### src/rtl/saph_pixel_writer_pkg.sv
// Shared types and helpers for the pixel writer.
//   saph_pixel_t     : rasterized pixel (signed 16-bit x/y, four signed 8.8 channels)
//   saph_fb_fmt_e    : framebuffer pixel format
//   saph_fb_wr_t     : one single-beat framebuffer write {addr, wdata, wstrb}
//   saph_sat8        : 8.8 channel to 8-bit saturate
//   saph_pack_colour : channel convert + pack into the 32-bit write data
package saph_pixel_writer_pkg;

  localparam int unsigned ColR = 0;
  localparam int unsigned ColG = 1;
  localparam int unsigned ColB = 2;
  localparam int unsigned ColA = 3;

  typedef struct packed {
    logic signed [15:0] x;
    logic signed [15:0] y;
    logic [3:0][15:0]   col;  // indexed by ColR/ColG/ColB/ColA, signed 8.8
  } saph_pixel_t;

  typedef enum logic {
    SAPH_FB_ARGB8888 = 1'b0,
    SAPH_FB_RGB565   = 1'b1
  } saph_fb_fmt_e;

  typedef struct packed {
    logic [31:0] addr;
    logic [31:0] wdata;
    logic [3:0]  wstrb;
  } saph_fb_wr_t;

  // Negative clamps to 0, anything at or above 1.0 clamps to 0xFF.
  function automatic logic [7:0] saph_sat8(input logic [15:0] v);
    logic [7:0] c;
    if (v[15]) begin
      c = 8'h00;
    end else if (v[14:8] != 7'd0) begin
      c = 8'hFF;
    end else begin
      c = v[7:0];
    end
    return c;
  endfunction

  // RGB565 is replicated into both halves so either strobe pattern picks it up.
  function automatic logic [31:0] saph_pack_colour(input logic [3:0][15:0] col,
                                                   input saph_fb_fmt_e fmt);
    logic [7:0]  r, g, b, a;
    logic [15:0] p;
    logic [31:0] d;
    r = saph_sat8(col[ColR]);
    g = saph_sat8(col[ColG]);
    b = saph_sat8(col[ColB]);
    a = saph_sat8(col[ColA]);
    p = {r[7:3], g[7:2], b[7:3]};
    if (fmt == SAPH_FB_RGB565) begin
      d = {p, p};
    end else begin
      d = {a, r, g, b};
    end
    return d;
  endfunction

endpackage

### src/rtl/saph_pixel_writer_if.sv
// Pixel-in handshake (trig/ready) and memory-write bus of the pixel writer.
//   slave  : the pixel writer (consumes pixels, drives write requests)
//   master : the upstream rasterizer / downstream arbiter side
interface saph_pixel_writer_if;
  import saph_pixel_writer_pkg::*;

  logic        in_trig;
  saph_pixel_t in_pixel;
  logic        in_ready;

  logic        mem_req;
  logic [31:0] mem_addr;
  logic [31:0] mem_wdata;
  logic [3:0]  mem_wstrb;
  logic        mem_ready;

  modport slave (
    input  in_trig, in_pixel, mem_ready,
    output in_ready, mem_req, mem_addr, mem_wdata, mem_wstrb
  );

  modport master (
    output in_trig, in_pixel, mem_ready,
    input  in_ready, mem_req, mem_addr, mem_wdata, mem_wstrb
  );
endinterface

### src/rtl/saph_fifo.sv
// Generic synchronous FIFO, any element type, power-of-two depth.
//   clk_i, rst_ni : clock, asynchronous active-low reset (flushes contents)
//   push_i/wdata_i: write; accepted when not full, or when full and popping
//   pop_i         : read; ignored when empty (no write-to-read bypass)
//   rdata_o       : head entry (storage is reset to zero)
//   empty_o       : no entries
//   count_o       : number of entries, 0..Depth
module saph_fifo #(
  parameter type         T     = logic [31:0],
  parameter int unsigned Depth = 4
) (
  input  logic                         clk_i,
  input  logic                         rst_ni,
  input  logic                         push_i,
  input  T                             wdata_i,
  input  logic                         pop_i,
  output T                             rdata_o,
  output logic                         empty_o,
  output logic [$clog2(Depth+1)-1:0]   count_o
);

  localparam int unsigned PtrW = $clog2(Depth);
  localparam int unsigned CntW = $clog2(Depth + 1);

  T                mem_q [Depth];
  logic [PtrW-1:0] wr_ptr_q, rd_ptr_q;
  logic [CntW-1:0] count_q, count_d;
  logic            full, do_push, do_pop;

  assign empty_o = (count_q == '0);
  assign full    = (count_q == CntW'(Depth));
  assign do_pop  = pop_i && !empty_o;
  assign do_push = push_i && (!full || do_pop);
  assign rdata_o = mem_q[rd_ptr_q];
  assign count_o = count_q;

  always_comb begin
    count_d = count_q;
    if (do_push && !do_pop) begin
      count_d = count_q + CntW'(1);
    end else if (do_pop && !do_push) begin
      count_d = count_q - CntW'(1);
    end
  end

  always_ff @(posedge clk_i or negedge rst_ni) begin
    if (!rst_ni) begin
      for (int i = 0; i < Depth; i++) begin
        mem_q[i] <= '0;
      end
      wr_ptr_q <= '0;
      rd_ptr_q <= '0;
      count_q  <= '0;
    end else begin
      if (do_push) begin
        mem_q[wr_ptr_q] <= wdata_i;
        wr_ptr_q        <= wr_ptr_q + PtrW'(1);
      end
      if (do_pop) begin
        rd_ptr_q <= rd_ptr_q + PtrW'(1);
      end
      count_q <= count_d;
    end
  end

endmodule

### src/rtl/saph_pixel_writer.sv
// Pixel write stage: clip, colour convert, address generation, buffered memory writes.
//   clk_i, rst_ni  : clock, asynchronous active-low reset
//   bus            : pixel trig/ready input and single-beat write request output
//   cfg_base_i     : framebuffer byte base (4-byte aligned)
//   cfg_stride_i   : row pitch in bytes (multiple of 4)
//   cfg_width_i    : clip width, unsigned
//   cfg_height_i   : clip height, unsigned
//   cfg_fmt_i      : 0 = ARGB8888, 1 = RGB565
//   busy_o         : any pixel in S1, S2 or the FIFO
//   discard_cnt_o  : saturating count of clipped pixels
module saph_pixel_writer
  import saph_pixel_writer_pkg::*;
#(
  parameter int unsigned FifoDepth = 4
) (
  input  logic                    clk_i,
  input  logic                    rst_ni,
  saph_pixel_writer_if.slave      bus,
  input  logic [31:0]             cfg_base_i,
  input  logic [15:0]             cfg_stride_i,
  input  logic [15:0]             cfg_width_i,
  input  logic [15:0]             cfg_height_i,
  input  logic                    cfg_fmt_i,
  output logic                    busy_o,
  output logic [15:0]             discard_cnt_o
);

  localparam int unsigned CntW = $clog2(FifoDepth + 1);

  saph_fb_fmt_e    fmt;
  logic            accept, pop;
  logic [31:0]     occupancy;

  logic            s1_valid_q;
  saph_pixel_t     s1_pix_q;
  logic            s1_clip, s1_keep;

  logic            s2_valid_q;
  logic [15:0]     s2_x_q, s2_y_q;
  logic [31:0]     s2_data_q;
  logic [31:0]     y_off, x_off, byte_addr;
  saph_fb_wr_t     s2_wr, head;

  logic            fifo_empty;
  logic [CntW-1:0] fifo_count;

  logic [15:0]     discard_cnt_q, discard_cnt_d;
  logic            unused_byte0;

  assign fmt = saph_fb_fmt_e'(cfg_fmt_i);

  // Credits cover every slot downstream, so S1/S2 never need to stall.
  assign occupancy    = 32'(s1_valid_q) + 32'(s2_valid_q) + 32'(fifo_count);
  assign bus.in_ready = (occupancy < FifoDepth);
  assign accept       = bus.in_trig && bus.in_ready;

  // S1: clip against the framebuffer rectangle.
  assign s1_clip = s1_pix_q.x[15] || s1_pix_q.y[15] ||
                   (s1_pix_q.x[15:0] >= cfg_width_i) ||
                   (s1_pix_q.y[15:0] >= cfg_height_i);
  assign s1_keep = s1_valid_q && !s1_clip;

  always_comb begin
    discard_cnt_d = discard_cnt_q;
    if (s1_valid_q && s1_clip && (discard_cnt_q != 16'hFFFF)) begin
      discard_cnt_d = discard_cnt_q + 16'd1;
    end
  end

  // S2: byte address and strobes.
  assign y_off     = 32'(s2_y_q) * 32'(cfg_stride_i);
  assign x_off     = (fmt == SAPH_FB_RGB565) ? {15'd0, s2_x_q, 1'b0} : {14'd0, s2_x_q, 2'b00};
  assign byte_addr = cfg_base_i + y_off + x_off;
  assign unused_byte0 = byte_addr[0];

  always_comb begin
    s2_wr.addr  = {byte_addr[31:2], 2'b00};
    s2_wr.wdata = s2_data_q;
    if (fmt == SAPH_FB_RGB565) begin
      s2_wr.wstrb = byte_addr[1] ? 4'b1100 : 4'b0011;
    end else begin
      s2_wr.wstrb = 4'b1111;
    end
  end

  always_ff @(posedge clk_i or negedge rst_ni) begin
    if (!rst_ni) begin
      s1_valid_q    <= 1'b0;
      s1_pix_q      <= '0;
      s2_valid_q    <= 1'b0;
      s2_x_q        <= '0;
      s2_y_q        <= '0;
      s2_data_q     <= '0;
      discard_cnt_q <= '0;
    end else begin
      s1_valid_q <= accept;
      if (accept) begin
        s1_pix_q <= bus.in_pixel;
      end
      s2_valid_q <= s1_keep;
      if (s1_keep) begin
        s2_x_q    <= s1_pix_q.x[15:0];
        s2_y_q    <= s1_pix_q.y[15:0];
        s2_data_q <= saph_pack_colour(s1_pix_q.col, fmt);
      end
      discard_cnt_q <= discard_cnt_d;
    end
  end

  assign pop = bus.mem_req && bus.mem_ready;

  saph_fifo #(
    .T     (saph_fb_wr_t),
    .Depth (FifoDepth)
  ) u_fifo (
    .clk_i   (clk_i),
    .rst_ni  (rst_ni),
    .push_i  (s2_valid_q),
    .wdata_i (s2_wr),
    .pop_i   (pop),
    .rdata_o (head),
    .empty_o (fifo_empty),
    .count_o (fifo_count)
  );

  // FIFO count is reset asynchronously, so mem_req drops with reset.
  assign bus.mem_req   = !fifo_empty;
  assign bus.mem_addr  = head.addr;
  assign bus.mem_wdata = head.wdata;
  assign bus.mem_wstrb = head.wstrb;

  assign busy_o        = s1_valid_q || s2_valid_q || !fifo_empty;
  assign discard_cnt_o = discard_cnt_q;

endmodule

### src/flat_wrapper.sv
// flat-port wrapper written by rule: the top's interface ports become plain ports
module saph_pixel_writer_flat import saph_pixel_writer_pkg::*;
#(
  parameter int unsigned FifoDepth = 4
)
  (clk_i, rst_ni, cfg_base_i, cfg_stride_i, cfg_width_i, cfg_height_i, cfg_fmt_i, busy_o, discard_cnt_o, bus_in_trig, bus_in_pixel, bus_mem_ready, bus_in_ready, bus_mem_req, bus_mem_addr, bus_mem_wdata, bus_mem_wstrb);
  saph_pixel_writer_if bus_i ();
  input  logic clk_i;
  input  logic rst_ni;
  input  logic [31:0] cfg_base_i;
  input  logic [15:0] cfg_stride_i;
  input  logic [15:0] cfg_width_i;
  input  logic [15:0] cfg_height_i;
  input  logic cfg_fmt_i;
  output logic busy_o;
  output logic [15:0] discard_cnt_o;
  input wire logic [$bits(bus_i.in_trig)-1:0] bus_in_trig;
  input wire logic [$bits(bus_i.in_pixel)-1:0] bus_in_pixel;
  input wire logic [$bits(bus_i.mem_ready)-1:0] bus_mem_ready;
  output wire logic [$bits(bus_i.in_ready)-1:0] bus_in_ready;
  output wire logic [$bits(bus_i.mem_req)-1:0] bus_mem_req;
  output wire logic [$bits(bus_i.mem_addr)-1:0] bus_mem_addr;
  output wire logic [$bits(bus_i.mem_wdata)-1:0] bus_mem_wdata;
  output wire logic [$bits(bus_i.mem_wstrb)-1:0] bus_mem_wstrb;
  assign bus_i.in_trig = bus_in_trig;
  assign bus_i.in_pixel = bus_in_pixel;
  assign bus_i.mem_ready = bus_mem_ready;
  assign bus_in_ready = bus_i.in_ready;
  assign bus_mem_req = bus_i.mem_req;
  assign bus_mem_addr = bus_i.mem_addr;
  assign bus_mem_wdata = bus_i.mem_wdata;
  assign bus_mem_wstrb = bus_i.mem_wstrb;
  saph_pixel_writer #(.FifoDepth(FifoDepth)) u_core (.clk_i(clk_i), .rst_ni(rst_ni), .bus(bus_i), .cfg_base_i(cfg_base_i), .cfg_stride_i(cfg_stride_i), .cfg_width_i(cfg_width_i), .cfg_height_i(cfg_height_i), .cfg_fmt_i(cfg_fmt_i), .busy_o(busy_o), .discard_cnt_o(discard_cnt_o));
endmodule
### config.mk
export PLATFORM = asap7
export DESIGN_NAME = saph_pixel_writer_flat
export DESIGN_NICKNAME = d
export VERILOG_FILES = /design/src/rtl/saph_pixel_writer_pkg.sv /design/src/rtl/saph_pixel_writer_if.sv /design/src/rtl/saph_fifo.sv /design/src/rtl/saph_pixel_writer.sv /design/src/flat_wrapper.sv
export SDC_FILE = /design/constraint.sdc
export NUM_CORES = 1
export LEC_CHECK = 0
export BUFFER_PORTS_ARGS = -buffer_cell BUFx3_ASAP7_75t_R
export CAP_MARGIN = 10
export CORE_MARGIN = 1.2
export CORE_UTILIZATION = 30
export CORNER = BC
export DETAILED_ROUTE_END_ITERATION = 10
export SETUP_SLACK_MARGIN = 15.0
export SLEW_MARGIN = 5
export SYNTH_ARGS = -nofsm -noshare
export SYNTH_HDL_FRONTEND = slang
export SYNTH_HIERARCHICAL = 1
export SYNTH_MINIMUM_KEEP_SIZE = 0
export SYNTH_SLANG_ARGS = --single-unit
### constraint.sdc
# times in ps, capacitances in fF
create_clock -name clk_i -period 1290 [get_ports clk_i]
set_input_delay 193.5 -clock clk_i [delete_from_list [all_inputs] [get_ports clk_i]]
set_output_delay 193.5 -clock clk_i [all_outputs]
set_load 1 [all_outputs]
Word level (Yosys, flattened, before mapping)
Index checks and enable logic that the tools add are counted.

Flip-flop bits (word level): 457. Latch bits: 0. Memory bits (writable): 0. Memory bits (read-only): 0. Memories: 0.

Add/sub/neg operators: 9. $mul: 1. Div/mod/pow operators: 0. Order comparisons: 6. Eq/ne operators: 2. Shift-type cells: 0. Muxes and demuxes: 20. Bitwise logic cells: 2. Reduce and logical (&&, ||, !) cells: 27.

Operator list (number): 272-bit bitwise mux (1); 68-bit two-way mux (3); 68-bit binary-select mux with 2-bit select (1); 68-bit demux with 2-bit select (1); 32-bit adder (2); 8-bit two-way mux (8); 32-bit by 3-bit adder with 32-bit output (1); 16-bit greater-or-equal comparator (2); 32-bit by 3-bit < comparator with 1-bit output, second input constant (1); 16-bit by 16-bit multiplier with 32-bit output (1); 32-bit two-way mux (1); 7-bit nonzero test (4); 18-bit two-way mux (1); 16-bit by 1-bit adder with 16-bit output, second input constant (1); 16-bit inequality test, second input constant (1); 1-bit logical AND (10); 4-bit two-way mux (2); 3-bit greater-or-equal comparator, second input constant (2); 1-bit logical OR (6); 3-bit two-way mux (2); 2-bit NOT with 3-bit output (2); 1-bit logical NOT (5); 2-bit by 1-bit adder with 2-bit output, second input constant (2); 3-bit by 1-bit adder with 3-bit output, second input constant (1); 6 further kinds (6).

Depth between registers and ports, before layout
Gate-level depths: netlist (run 1).

Depth after elaboration: 10. Depth in mapped cells: 28. Depth with buffers taken out: 25.

Modules after synthesis
The synthesis (run 1) kept the hierarchy.

By module, submodules not included: saph_pixel_writer (instances 1, cells an instance 2139, area each 264.554 µm², sequential area each 67.476 µm²); saph_fifo (instances 1, cells an instance 1468, area each 208.523 µm², sequential area each 105.763 µm²).

Worst setup path after synthesis (run 1)
OpenSTA, ideal clock, no wires.

Path type: input-to-reg. Start point: input cfg_fmt_i. End point: register u_core/u_fifo/mem_q[61] (netlist bit). Library setup time: 14.7 ps. Arrival: 794.6 ps. Slack: 480.8 ps. Stages: 26. Buffers on the path: 4. Path through: BUFx2 INVx1 BUFx2 BUFx2 BUFx2 NAND2x1 OA21x2 FAx1 INVx1 FAx1 INVx1 FAx1 INVx1 FAx1 INVx1 FAx1 OA211x2 AO21x1 OR3x1 OA211x2 OR2x2 OA21x2 OA21x2 XOR2x2 OR3x1 OA21x2.

Cells in the longest elaborated chain, start to end: 3.

RTL lines: start: declaration (line flat_wrapper.sv:14) `input logic cfg_fmt_i;`; 18-bit two-way mux (line saph_pixel_writer.sv:72) `assign x_off = (fmt == SAPH_FB_RGB565) ? {15'd0, s2_x_q, 1'b0} : {14'd0, s2_x_q, 2'b00};`; 32-bit adder (line saph_pixel_writer.sv:73) `assign byte_addr = cfg_base_i + y_off + x_off;`; named net u_core.byte_addr[25] (line saph_pixel_writer.sv:41) `logic [31:0] y_off, x_off, byte_addr;`; 272-bit bitwise mux (line saph_fifo.sv:56) `mem_q[wr_ptr_q] <= wdata_i;`; end signal: indexed assignment (line saph_fifo.sv:56); end: declaration (line saph_fifo.sv:25) `T mem_q [Depth];`.

The timed path passes the listed nets, and every way through them passes these cells. A chain may end at the register's enable or synchronous reset.

Worst setup path after layout (run 1)
Same ends and word-level chain as after synthesis.

==> results_dict.tcl, run 1 <==
set metrics [dict create \
    start_util_pct 30.3 \
    cts_buffer_depth 3 \
    synth.avg_cell_area_um2 0.131 \
    vias 31600 \
    ctsHoldBuffers 0 \
    dieHeight_um 42.1 \
    maxSlewHeadroom_pct 0.253 \
    ys_ff_latch 457 \
    rsz0062_at_grt "no" \
    grt_pass1_vias 28800 \
    syn_inst 3607 \
    finClkSkew_ps 10.9 \
    drtIter0Drc 902 \
    postCtsSetupRepairBufs 0 \
    path_buf_inv 7 \
    fmax_mhz 1270 \
    syn2layout_area_growth_pct 10.8 \
    multi_input_area_um2 255 \
    synth_cell_type_count 50 \
    seq_area_frac_synth_pct 36.6 \
    min_path_type "reg2reg" \
    track_usage_pct 7.48 \
    cts_resized 0 \
    vias_per_cell 6.95 \
    setup_viol 0 \
    yosysWarnings 34 \
    ant_nets 0 \
    cts_tree "built" \
    hpwl_um 8080 \
    gp_congestion 0.557 \
    htreeDepth 1 \
    wl_per_cell_um 2.44 \
    startpoint_type "primary input" \
    route.detailed.drc 0 \
    layout_min_cycle_time_ps 784 \
    grt_pass1_wl_um 16900 \
    drv_slew 0 \
    io_buffers 267 \
    worst_pin_slew_ps 319 \
    synth_area_um2 473 \
    cp_max_fo 46 \
    layout-drive-gt1-share_pct 27.1 \
    synth-async-reset-ratio_pct 100 \
    clk_pin_slew_worst_paths_ps 16 \
    setup_tns_ps 0 \
    rows 146 \
    status "finished, final reports clean" \
    ys.flop_type "DFFASRHQNx1" \
    grt_max_degree 140 \
    path_cells "BUFx3, INVx1, BUFx3, NAND2x1, OA21x2, FAx1, INVx1, FAx1, INVx1, FAx1, INVx1, FAx1, INVx1, FAx1, OA211x2, AO21x1, OR3x1, OA211x2, OR2x2, OA21x2, OA21x2, XOR2x2, OR3x1, OA21x2" \
    max-cap-violations 0 \
    core_um2 1560 \
    cts_made_buffers 26 \
    path_delay_family "adder cells" \
    wl_um 11100 \
    ioPinCount 268 \
    crit_type "in2reg" \
    dieArea_um2 1770 \
    cpMaxStageDelayCell "FAx1" \
    worstPathArrival_ps 847 \
    firstDrtPassIters 4 \
    layout_common_cells "INVx1, AO21x1, DFFASRHQNx1, TIEHIx1, NOR2x1" \
    fillCellCount 7514 \
    die_x_um 42.1 \
    hold_viol_final 0 \
    worstSetupEndpointType "register" \
    period_share_pct 60.8 \
    cts-root-buf "BUFx8" \
    seq_area_um2 173 \
    overflow 0 \
    clk_latency_ps 81 \
    cts.sinks 457 \
    nets 4581 \
    fin_util_pct 33.6 \
    diodes 0 \
    mostFrequentLayoutCell "INVx1" \
    required_ps 1352 \
    slowest_delay_ps 82 \
]
-- synthesized netlist by cell type, types with 14 or more instances --
| cell type | instances | area [um2] |
|---|---|---|
| AND2x2 | 279 | 24.4 |
| AND3x1 | 30 | 2.62 |
| AO21x1 | 465 | 40.7 |
| AOI21x1 | 94 | 11.0 |
| BUFx2 | 186 | 13.6 |
| BUFx3 | 19 | 1.66 |
| DFFASRHQNx1 | 457 | 173 |
| FAx1 | 235 | 48.0 |
| INVx1 | 621 | 27.2 |
| MAJx2 | 34 | 4.46 |
| NAND2x1 | 179 | 15.7 |
| NOR2x1 | 334 | 29.2 |
| OA211x2 | 111 | 12.9 |
| OA21x2 | 152 | 15.5 |
| OAI21x1 | 14 | 1.63 |
| OR2x2 | 36 | 3.15 |
| OR3x1 | 93 | 8.14 |
| XNOR2x2 | 90 | 14.4 |
| XOR2x2 | 60 | 9.62 |
-- state kept, by name, indices dropped and copies added, names as in the netlist, 2 cells and up --
name and count:
u_core/u_fifo/mem_q 272, u_core/s2_x_q 16, u_core/discard_cnt_o 16, u_core/s2_data_q 32
u_core/s1_pix_q 96, u_core/u_fifo/rd_ptr_q 2, u_core/u_fifo/count_o 3, u_core/u_fifo/wr_ptr_q 2
u_core/s2_y_q 16
-- layout make-up --
cell class	instances	share of cell area, %
flip-flops and latches	457	33.0
multi-input cells	2305	48.7
repair buffers	288	4.99
clock buffers	34	1.75
well taps	366	2.04
tie cells	465	3.88
inverters	622	5.19
clock inverters	14	0.425
-- per-layer routing --
| metal | track usage, % | wire [um] |
|---|---|---|
| M2 | 18.7 | 4510 |
| M3 | 14.1 | 5100 |
| M4 | 2.36 | 1130 |
| M5 | 1.58 | 388 |
| M6 | 0 | 0 |
| M7 | 0 | 0 |
-- worst min-delay path: cells and delay by family, from the launching register on --
kind | cells | cell delay, ps
AO/OA/AOI/OAI | 1 | 7
flip-flops | 1 | 41
AND/OR/NAND/NOR | 1 | 16
-- metrics by stage --
step / hold WS (ps) / std cells / worst slack [ps] / instance area, um2
final: 44.5 / 4551 / 506 / 524
after global routing: 45.8 / 4551 / 488 / 524
after CTS: 43.9 / 4550 / 520 / 524
after detailed placement: 43.8 / 4502 / 433 / 512
after global placement: 44.0 / 4502 / 434 / 512
after floorplan: 38.0 / 4069 / 481 / 493
-- cells by family after synthesis --
group,Yosys count,synth area share (%)
XOR/XNOR,159,5.42
buffers and inverters,842,9.42
AO/OA/AOI/OAI,880,18.7
other,3,0.0277
adder cells (fa/ha/maj),269,11.1
AND/OR/NAND/NOR,997,18.7
flip-flops,457,36.6
-- worst paths after layout --
kind / startpoint / endpoint / slack (ps) / cells after the start
max in group asynchronous: rst_ni / u_core/u_fifo/mem_q[255] / 970 / 3
setup reg to reg: u_core/s2_y_q[15] / u_core/u_fifo/mem_q[61] / 587 / 22
hold / removal: u_core/discard_cnt_o[14] / u_core/discard_cnt_o[15] / 44 / 2
hold reg to reg: u_core/discard_cnt_o[14] / u_core/discard_cnt_o[15] / 44 / 2
setup / recovery: cfg_fmt_i / u_core/u_fifo/mem_q[61] / 506 / 24
min in group asynchronous: rst_ni / u_core/u_fifo/mem_q[28] / 105 / 1
Power of run 1 is not shown: default switching activity piles up to over one toggle a cycle in this logic, so the estimate is an artifact.
==> run 2, diff against run 1 <==
--- a/config.mk
+++ b/config.mk
@@ -5,6 +5,7 @@
 export SDC_FILE = /design/constraint.sdc
 export NUM_CORES = 1
 export LEC_CHECK = 0
+export ABC_AREA = 1
 export BUFFER_PORTS_ARGS = -buffer_cell BUFx3_ASAP7_75t_R
 export CAP_MARGIN = 10
 export CORE_MARGIN = 1.2
==> constraint.sdc (replaced) <==
# times in ps, capacitances in fF
create_clock -name clk_i -period 660 [get_ports clk_i]
set_input_delay 99 -clock clk_i [delete_from_list [all_inputs] [get_ports clk_i]]
set_output_delay 99 -clock clk_i [all_outputs]
set_load 1 [all_outputs]
==> results_dict.tcl, run 2 <==
set metrics [dict create \
    grt_pass1_vias 31000 \
    cp_max_fo 8 \
    grtUsagem2_pct 18.7 \
    yosysTopAreaCell "DFFASRHQNx1" \
    crit_type "reg2reg" \
    die_x_um 43.2 \
    synth.area.top_cells "DFFASRHQNx1, NOR2x1, FAx1, AO21x1, NAND2x1" \
    mostFrequentLayoutCell "INVx1" \
    vias 33400 \
    cpMostUsedCell "FAx1" \
    vias_per_cell 6.69 \
    wl_um 11800 \
    synth.avg_cell_area_um2 0.126 \
    cp-startpoint "u_core/s2_y_q[10]" \
    syn_inst 3954 \
    core_um2 1650 \
    cpMaxStageDelayCell "DFFASRHQNx1" \
    wl_per_cell_um 2.37 \
    place_ws_ps -24.8 \
    dieArea_um2 1860 \
    cts_made_buffers 25 \
    cts_resized 0 \
    syn2layout_area_growth_pct 11.7 \
    overflow 0 \
    worst_pin_slew_ps 305 \
    dieHeight_um 43.2 \
    multi_input_area_um2 276 \
    layout_common_cells "INVx1, NOR2x1, DFFASRHQNx1, TIEHIx1, AO21x1" \
    worstSetupEndpointType "register" \
    yosysWarnings 34 \
    synth_area_um2 498 \
    ys.flop_type "DFFASRHQNx1" \
    required_ps 722 \
    synth-async-reset-ratio_pct 100 \
    cts.sinks 457 \
    use_m4_pct 2.15 \
    track_usage_pct 7.61 \
    diodes 0 \
    largest_reg_flops 272 \
    synthTopCellsByCount "INVx1, NOR2x1, DFFASRHQNx1" \
    hpwl_um 8840 \
    ctsHoldBuffers 0 \
    slowest_delay_ps 71 \
    grt_max_degree 138 \
    layout-drive-gt1-share_pct 18.6 \
    rsz0062_at_grt "no" \
    r2r_start "u_core/s2_y_q[10]" \
    status "finished, final reports clean" \
    path_cells "BUFx3, NOR2x1, FAx1, INVx1, FAx1, INVx1, FAx1, INVx1, FAx1, FAx1, FAx1, XOR2x2, AO21x1, AO21x1, NAND3x1, NAND2x1, AOI21x1, XOR2x2, NOR2x1, NOR2x1" \
    io_buffers 267 \
    start_util_pct 30.2 \
    grt_pass1_wl_um 18100 \
    worstPathArrival_ps 674 \
    setup_viol 0 \
    regMostFlops "u_core/u_fifo/mem_q" \
    nets 5018 \
    cts_tree "built" \
    cts-root-buf "BUFx8" \
    min_path_type "in2async" \
    rows 150 \
    htreeDepth 1 \
    setup_ws_ps 48.3 \
    seq_area_frac_synth_pct 34.8 \
    layout_min_cycle_time_ps 612 \
    largest_registers "u_core/u_fifo/mem_q: 272 flops, u_core/s1_pix_q: 96 flops, u_core/s2_data_q: 32 flops" \
    hold_viol_final 0 \
    synth_top_cell_area_share_pct 34.8 \
    gp_congestion 0.575 \
    fmax_mhz 1630 \
    route.detailed.drc 0 \
    ant_nets 0 \
    ioPinCount 268 \
    seq_area_um2 173 \
    clk_latency_ps 83 \
    firstDrtPassIters 4 \
    fillCellCount 7859 \
    ys_ff_latch 457 \
    grt_use_m3_pct 15.0 \
    startpoint_type "register" \
    finClkSkew_ps 11.9 \
    dr_wl_m3_um 5620 \
    clk_pin_slew_worst_paths_ps 14 \
    maxSlewHeadroom_pct 4.53 \
    route.layer.m2.wl_um 4780 \
    wl_m4_um 1070 \
    busiest_layer "M2" \
    drv_slew 0 \
    period_share_pct 92.7 \
    synth_cell_type_count 46 \
    cts_buffer_depth 3 \
    max-cap-violations 0 \
    drtIter0Drc 719 \
    yosysMostFrequentCell "INVx1" \
]
[run 2: cell count changes after synthesis, sizes merged, moves of 14 or more]
cell / before / now
BUF: 220 / 206
INV: 622 / 744
AND2: 281 / 79
AOI21: 94 / 178
NOR2: 335 / 695
OA21: 152 / 166
OR3: 103 / 1
XNOR2: 99 / 25
XOR2: 60 / 119
NAND2: 179 / 381
OAI21: 14 / 105
OA211: 111 / 8
OR2: 36 / 8
MAJ: 34 / 6
[run 2: per-stage QoR]
step | TNS [ps] | cells | utilization, % | area, um2 | hold slack, ps
after floorplan | 0 | 4416 | - | 519 | 38.1
after global placement | -538 | 4949 | 33.1 | 546 | 40.2
after detailed placement | -649 | 4949 | 33.1 | 546 | 39.5
after CTS | 0 | 4993 | 33.7 | 556 | 10.8
after global routing | 0 | 4995 | 33.8 | 557 | 20.8
final | 0 | 4995 | 33.8 | 557 | 22.1
[run 2: cells by family after synthesis]
family | count (synthesis) | synth area share [%]
buffers and inverters | 950 | 9.90
DFF | 457 | 34.8
other | 3 | 0.0263
and+or+nand+nor | 1229 | 22.2
adders and majority gates | 241 | 9.78
AOI/OAI and AO/OA | 930 | 18.7
xor gates and xnor gates | 144 | 4.64
[run 2: timing repair]
item,CTS,global route
endpoints found under the hold margin,0,0
endpoints found under the setup margin,0,16
setup buffers,0,2
[run 2: routing by layer]
layer | vias up | share of wire (%)
M6 | 0 | 0
M2 | 19200 | 40
M7 | - | 0
M4 | 229 | 9.1
M5 | 0 | 3.1
M3 | 1630 | 47
M1 | 12300 | -
[run 2: path summary, 6_finish.rpt]
kind	end	slack, ps	cells after the start
worst max-delay path	u_core/u_fifo/mem_q[203]	48	20
worst min-delay path	u_core/u_fifo/mem_q[97]	22	1
worst max register to register	u_core/u_fifo/mem_q[203]	48	20
worst min register to register	u_core/discard_cnt_o[9]	41	1
max in group asynchronous	u_core/s1_pix_q[72]	454	2
min in group clk_i	u_core/s1_pix_q[61]	24	2
[run 2: critical path: cells and delay by family (launching register included)]
| family | cells | cell delay, ps |
|---|---|---|
| compound gates | 3 | 54 |
| xor+xnor | 2 | 65 |
| fa+ha+maj | 6 | 263 |
| buf+inv | 4 | 77 |
| flops | 1 | 71 |
| simple gates | 5 | 58 |
[run 2: cell type report]
class | instances | share of cell area (%)
repair buffers | 365 | 6.02
clock buffers | 34 | 1.60
multi-input cells | 2544 | 49.5
well taps | 376 | 1.97
clock inverters | 10 | 0.215
inverters | 744 | 5.88
tie cells | 465 | 3.65
flip-flops and latches | 457 | 31.1
Power of run 2 is left out for the same reason.
==> run 3, diff against run 2 <==
==> constraint.sdc (replaced) <==
# times in ps, capacitances in fF
create_clock -name clk_i -period 505 [get_ports clk_i]
set_input_delay 75.75 -clock clk_i [delete_from_list [all_inputs] [get_ports clk_i]]
set_output_delay 75.75 -clock clk_i [all_outputs]
set_load 1 [all_outputs]
==> results_dict.tcl, run 3 (synthesized netlist as in run 2, its figures left out) <==
set metrics [dict create \
    syn2layout_area_growth_pct 19.6 \
    largest_reg_flops 272 \
    maxSlewHeadroom_pct 32.2 \
    multi_input_area_um2 278 \
    period_share_pct 115 \
    hold_end "u_core/s1_pix_q[80]" \
    fillCellCount 7960 \
    route.detailed.drc 0 \
    dr_wl_m3_um 5790 \
    worstPathArrival_ps 642 \
    drv_slew 0 \
    violations "negative setup slack" \
    crit_type "reg2reg" \
    cts.sinks 457 \
    hold_viol_final 0 \
    grt_pass1_vias 32100 \
    dieHeight_um 43.2 \
    diodes 0 \
    wl_per_cell_um 2.25 \
    cts_tree "built" \
    grt_pass1_wl_um 18400 \
    rows 150 \
    place_ws_ps -116 \
    track_usage_pct 7.78 \
    setup_ws_ps -76.2 \
    startpoint_type "register" \
    use_m4_pct 1.98 \
    route.layer.m2.wl_um 4900 \
    grt_use_m3_pct 15.4 \
    rsz0062_at_grt "yes" \
    vias 34800 \
    setup_viol 90 \
    vias_per_cell 6.47 \
    r2r_end "u_core/u_fifo/mem_q[203]" \
    busiest_layer "M2" \
    fmax_mhz 1720 \
    min_from "bus_in_pixel[80]" \
    worstRegToRegCells 24 \
    cts_buffer_depth 3 \
    mostFrequentLayoutCell "INVx1" \
    worstSetupEndpointType "register" \
    grtUsagem2_pct 19.2 \
    start_util_pct 30.2 \
    ant_nets 0 \
    reg2reg_setup_slack_ps -76 \
    dieArea_um2 1860 \
    wl_m4_um 1040 \
    seq_area_um2 173 \
    holdPathStages 2 \
    cp_max_fo 10 \
    r2r_start "u_core/s2_y_q[5]" \
    layout-drive-gt1-share_pct 25.9 \
    drtIter0Drc 660 \
    htreeDepth 1 \
    largest_registers "u_core/u_fifo/mem_q: 272 flops, u_core/s1_pix_q: 96 flops, u_core/s2_data_q: 32 flops" \
    overflow 0 \
    required_ps 566 \
    regMostFlops "u_core/u_fifo/mem_q" \
    firstDrtPassIters 4 \
    io_buffers 267 \
    wl_um 12100 \
    layout_min_cycle_time_ps 581 \
    status "finished with violations" \
    nets 5395 \
    hpwl_um 9160 \
    holdWs_ps 8.44 \
    finClkSkew_ps 13.4 \
    gp_congestion 0.569 \
    layout_common_cells "INVx1, NOR2x1, BUFx3, DFFASRHQNx1, TIEHIx1" \
    min_path_type "in2reg" \
    cts_made_buffers 26 \
    worst_pin_slew_ps 217 \
    grt_max_degree 137 \
    die_x_um 43.2 \
    max-cap-violations 0 \
    clk_latency_ps 84 \
    cts-root-buf "BUFx8" \
    clk_pin_slew_worst_paths_ps 16 \
    core_um2 1650 \
    ioPinCount 268 \
]
[run 3: worst max-delay path: stages (launching register included)]
cell and delay [ps]:
DFFASRHQNx1 46, BUFx6f 19, NOR2x2 16, FAx1 35
INVx1 15, FAx1 30, INVx1 14, FAx1 34
INVx1 17, FAx1 42, INVx1 17, FAx1 31
INVx1 13, FAx1 45, XOR2x2 37, NAND2x1 7
INVx1 10, AND2x2 17, AO21x1 15, AOI21x1 10
OAI21x1 19, AOI21x1 10, XOR2x2 31, NOR2x1 11
NOR2x1 10
[run 3: per-stage QoR]
stage | utilization, % | setup TNS (ps) | std cells | instance area (um2)
floorplan | - | -3410 | 4416 | 525
global placement | 34.9 | -7992 | 5216 | 576
detailed placement | 34.9 | -8423 | 5216 | 576
CTS | 36.0 | -4378 | 5359 | 594
global route | 36.1 | -6958 | 5373 | 596
finish | 36.1 | -4746 | 5373 | 596
[run 3: worst max path at each step]
stage,start,cells after the start,endpoint,slack (ps)
2_1_floorplan,cfg_stride_i[4],23,u_core/u_fifo/mem_q[135],-59
3_3_place_gp,cfg_stride_i[14],22,u_core/u_fifo/mem_q[61],-111
3_5_place_dp,cfg_stride_i[14],22,u_core/u_fifo/mem_q[61],-116
4_1_cts,u_core/s2_y_q[5],25,u_core/u_fifo/mem_q[203],-66
5_1_grt,u_core/s2_y_q[7],24,u_core/u_fifo/mem_q[203],-99
6_report,u_core/s2_y_q[5],24,u_core/u_fifo/mem_q[203],-76
[run 3: layer usage]
metal	part of all wire, %	vias up
M1	-	13100
M3	48	1567
M7	0	-
M5	3.0	2
M4	8.6	215
M2	40	19900
M6	0.0083	0
[run 3: layout make-up]
cell class	instances	area share [%]
clock buffer	32	1.49
clock inverter	14	0.340
inverter	744	5.73
multi-input combinational	2544	46.7
sequential	457	29.1
tap	376	1.84
tie	465	3.41
timing repair buffer	741	11.5
[run 3: repair_timing]
action                                  in CTS  in global routing
endpoints found under the setup margin      96                100
setup buffers                               23                 11
hold buffers                                74                  3
pin swaps                                   56                 31
endpoints found under the hold margin       79                  3
gates resized for setup                      6                  8
Power of run 3 is left out for the same reason.
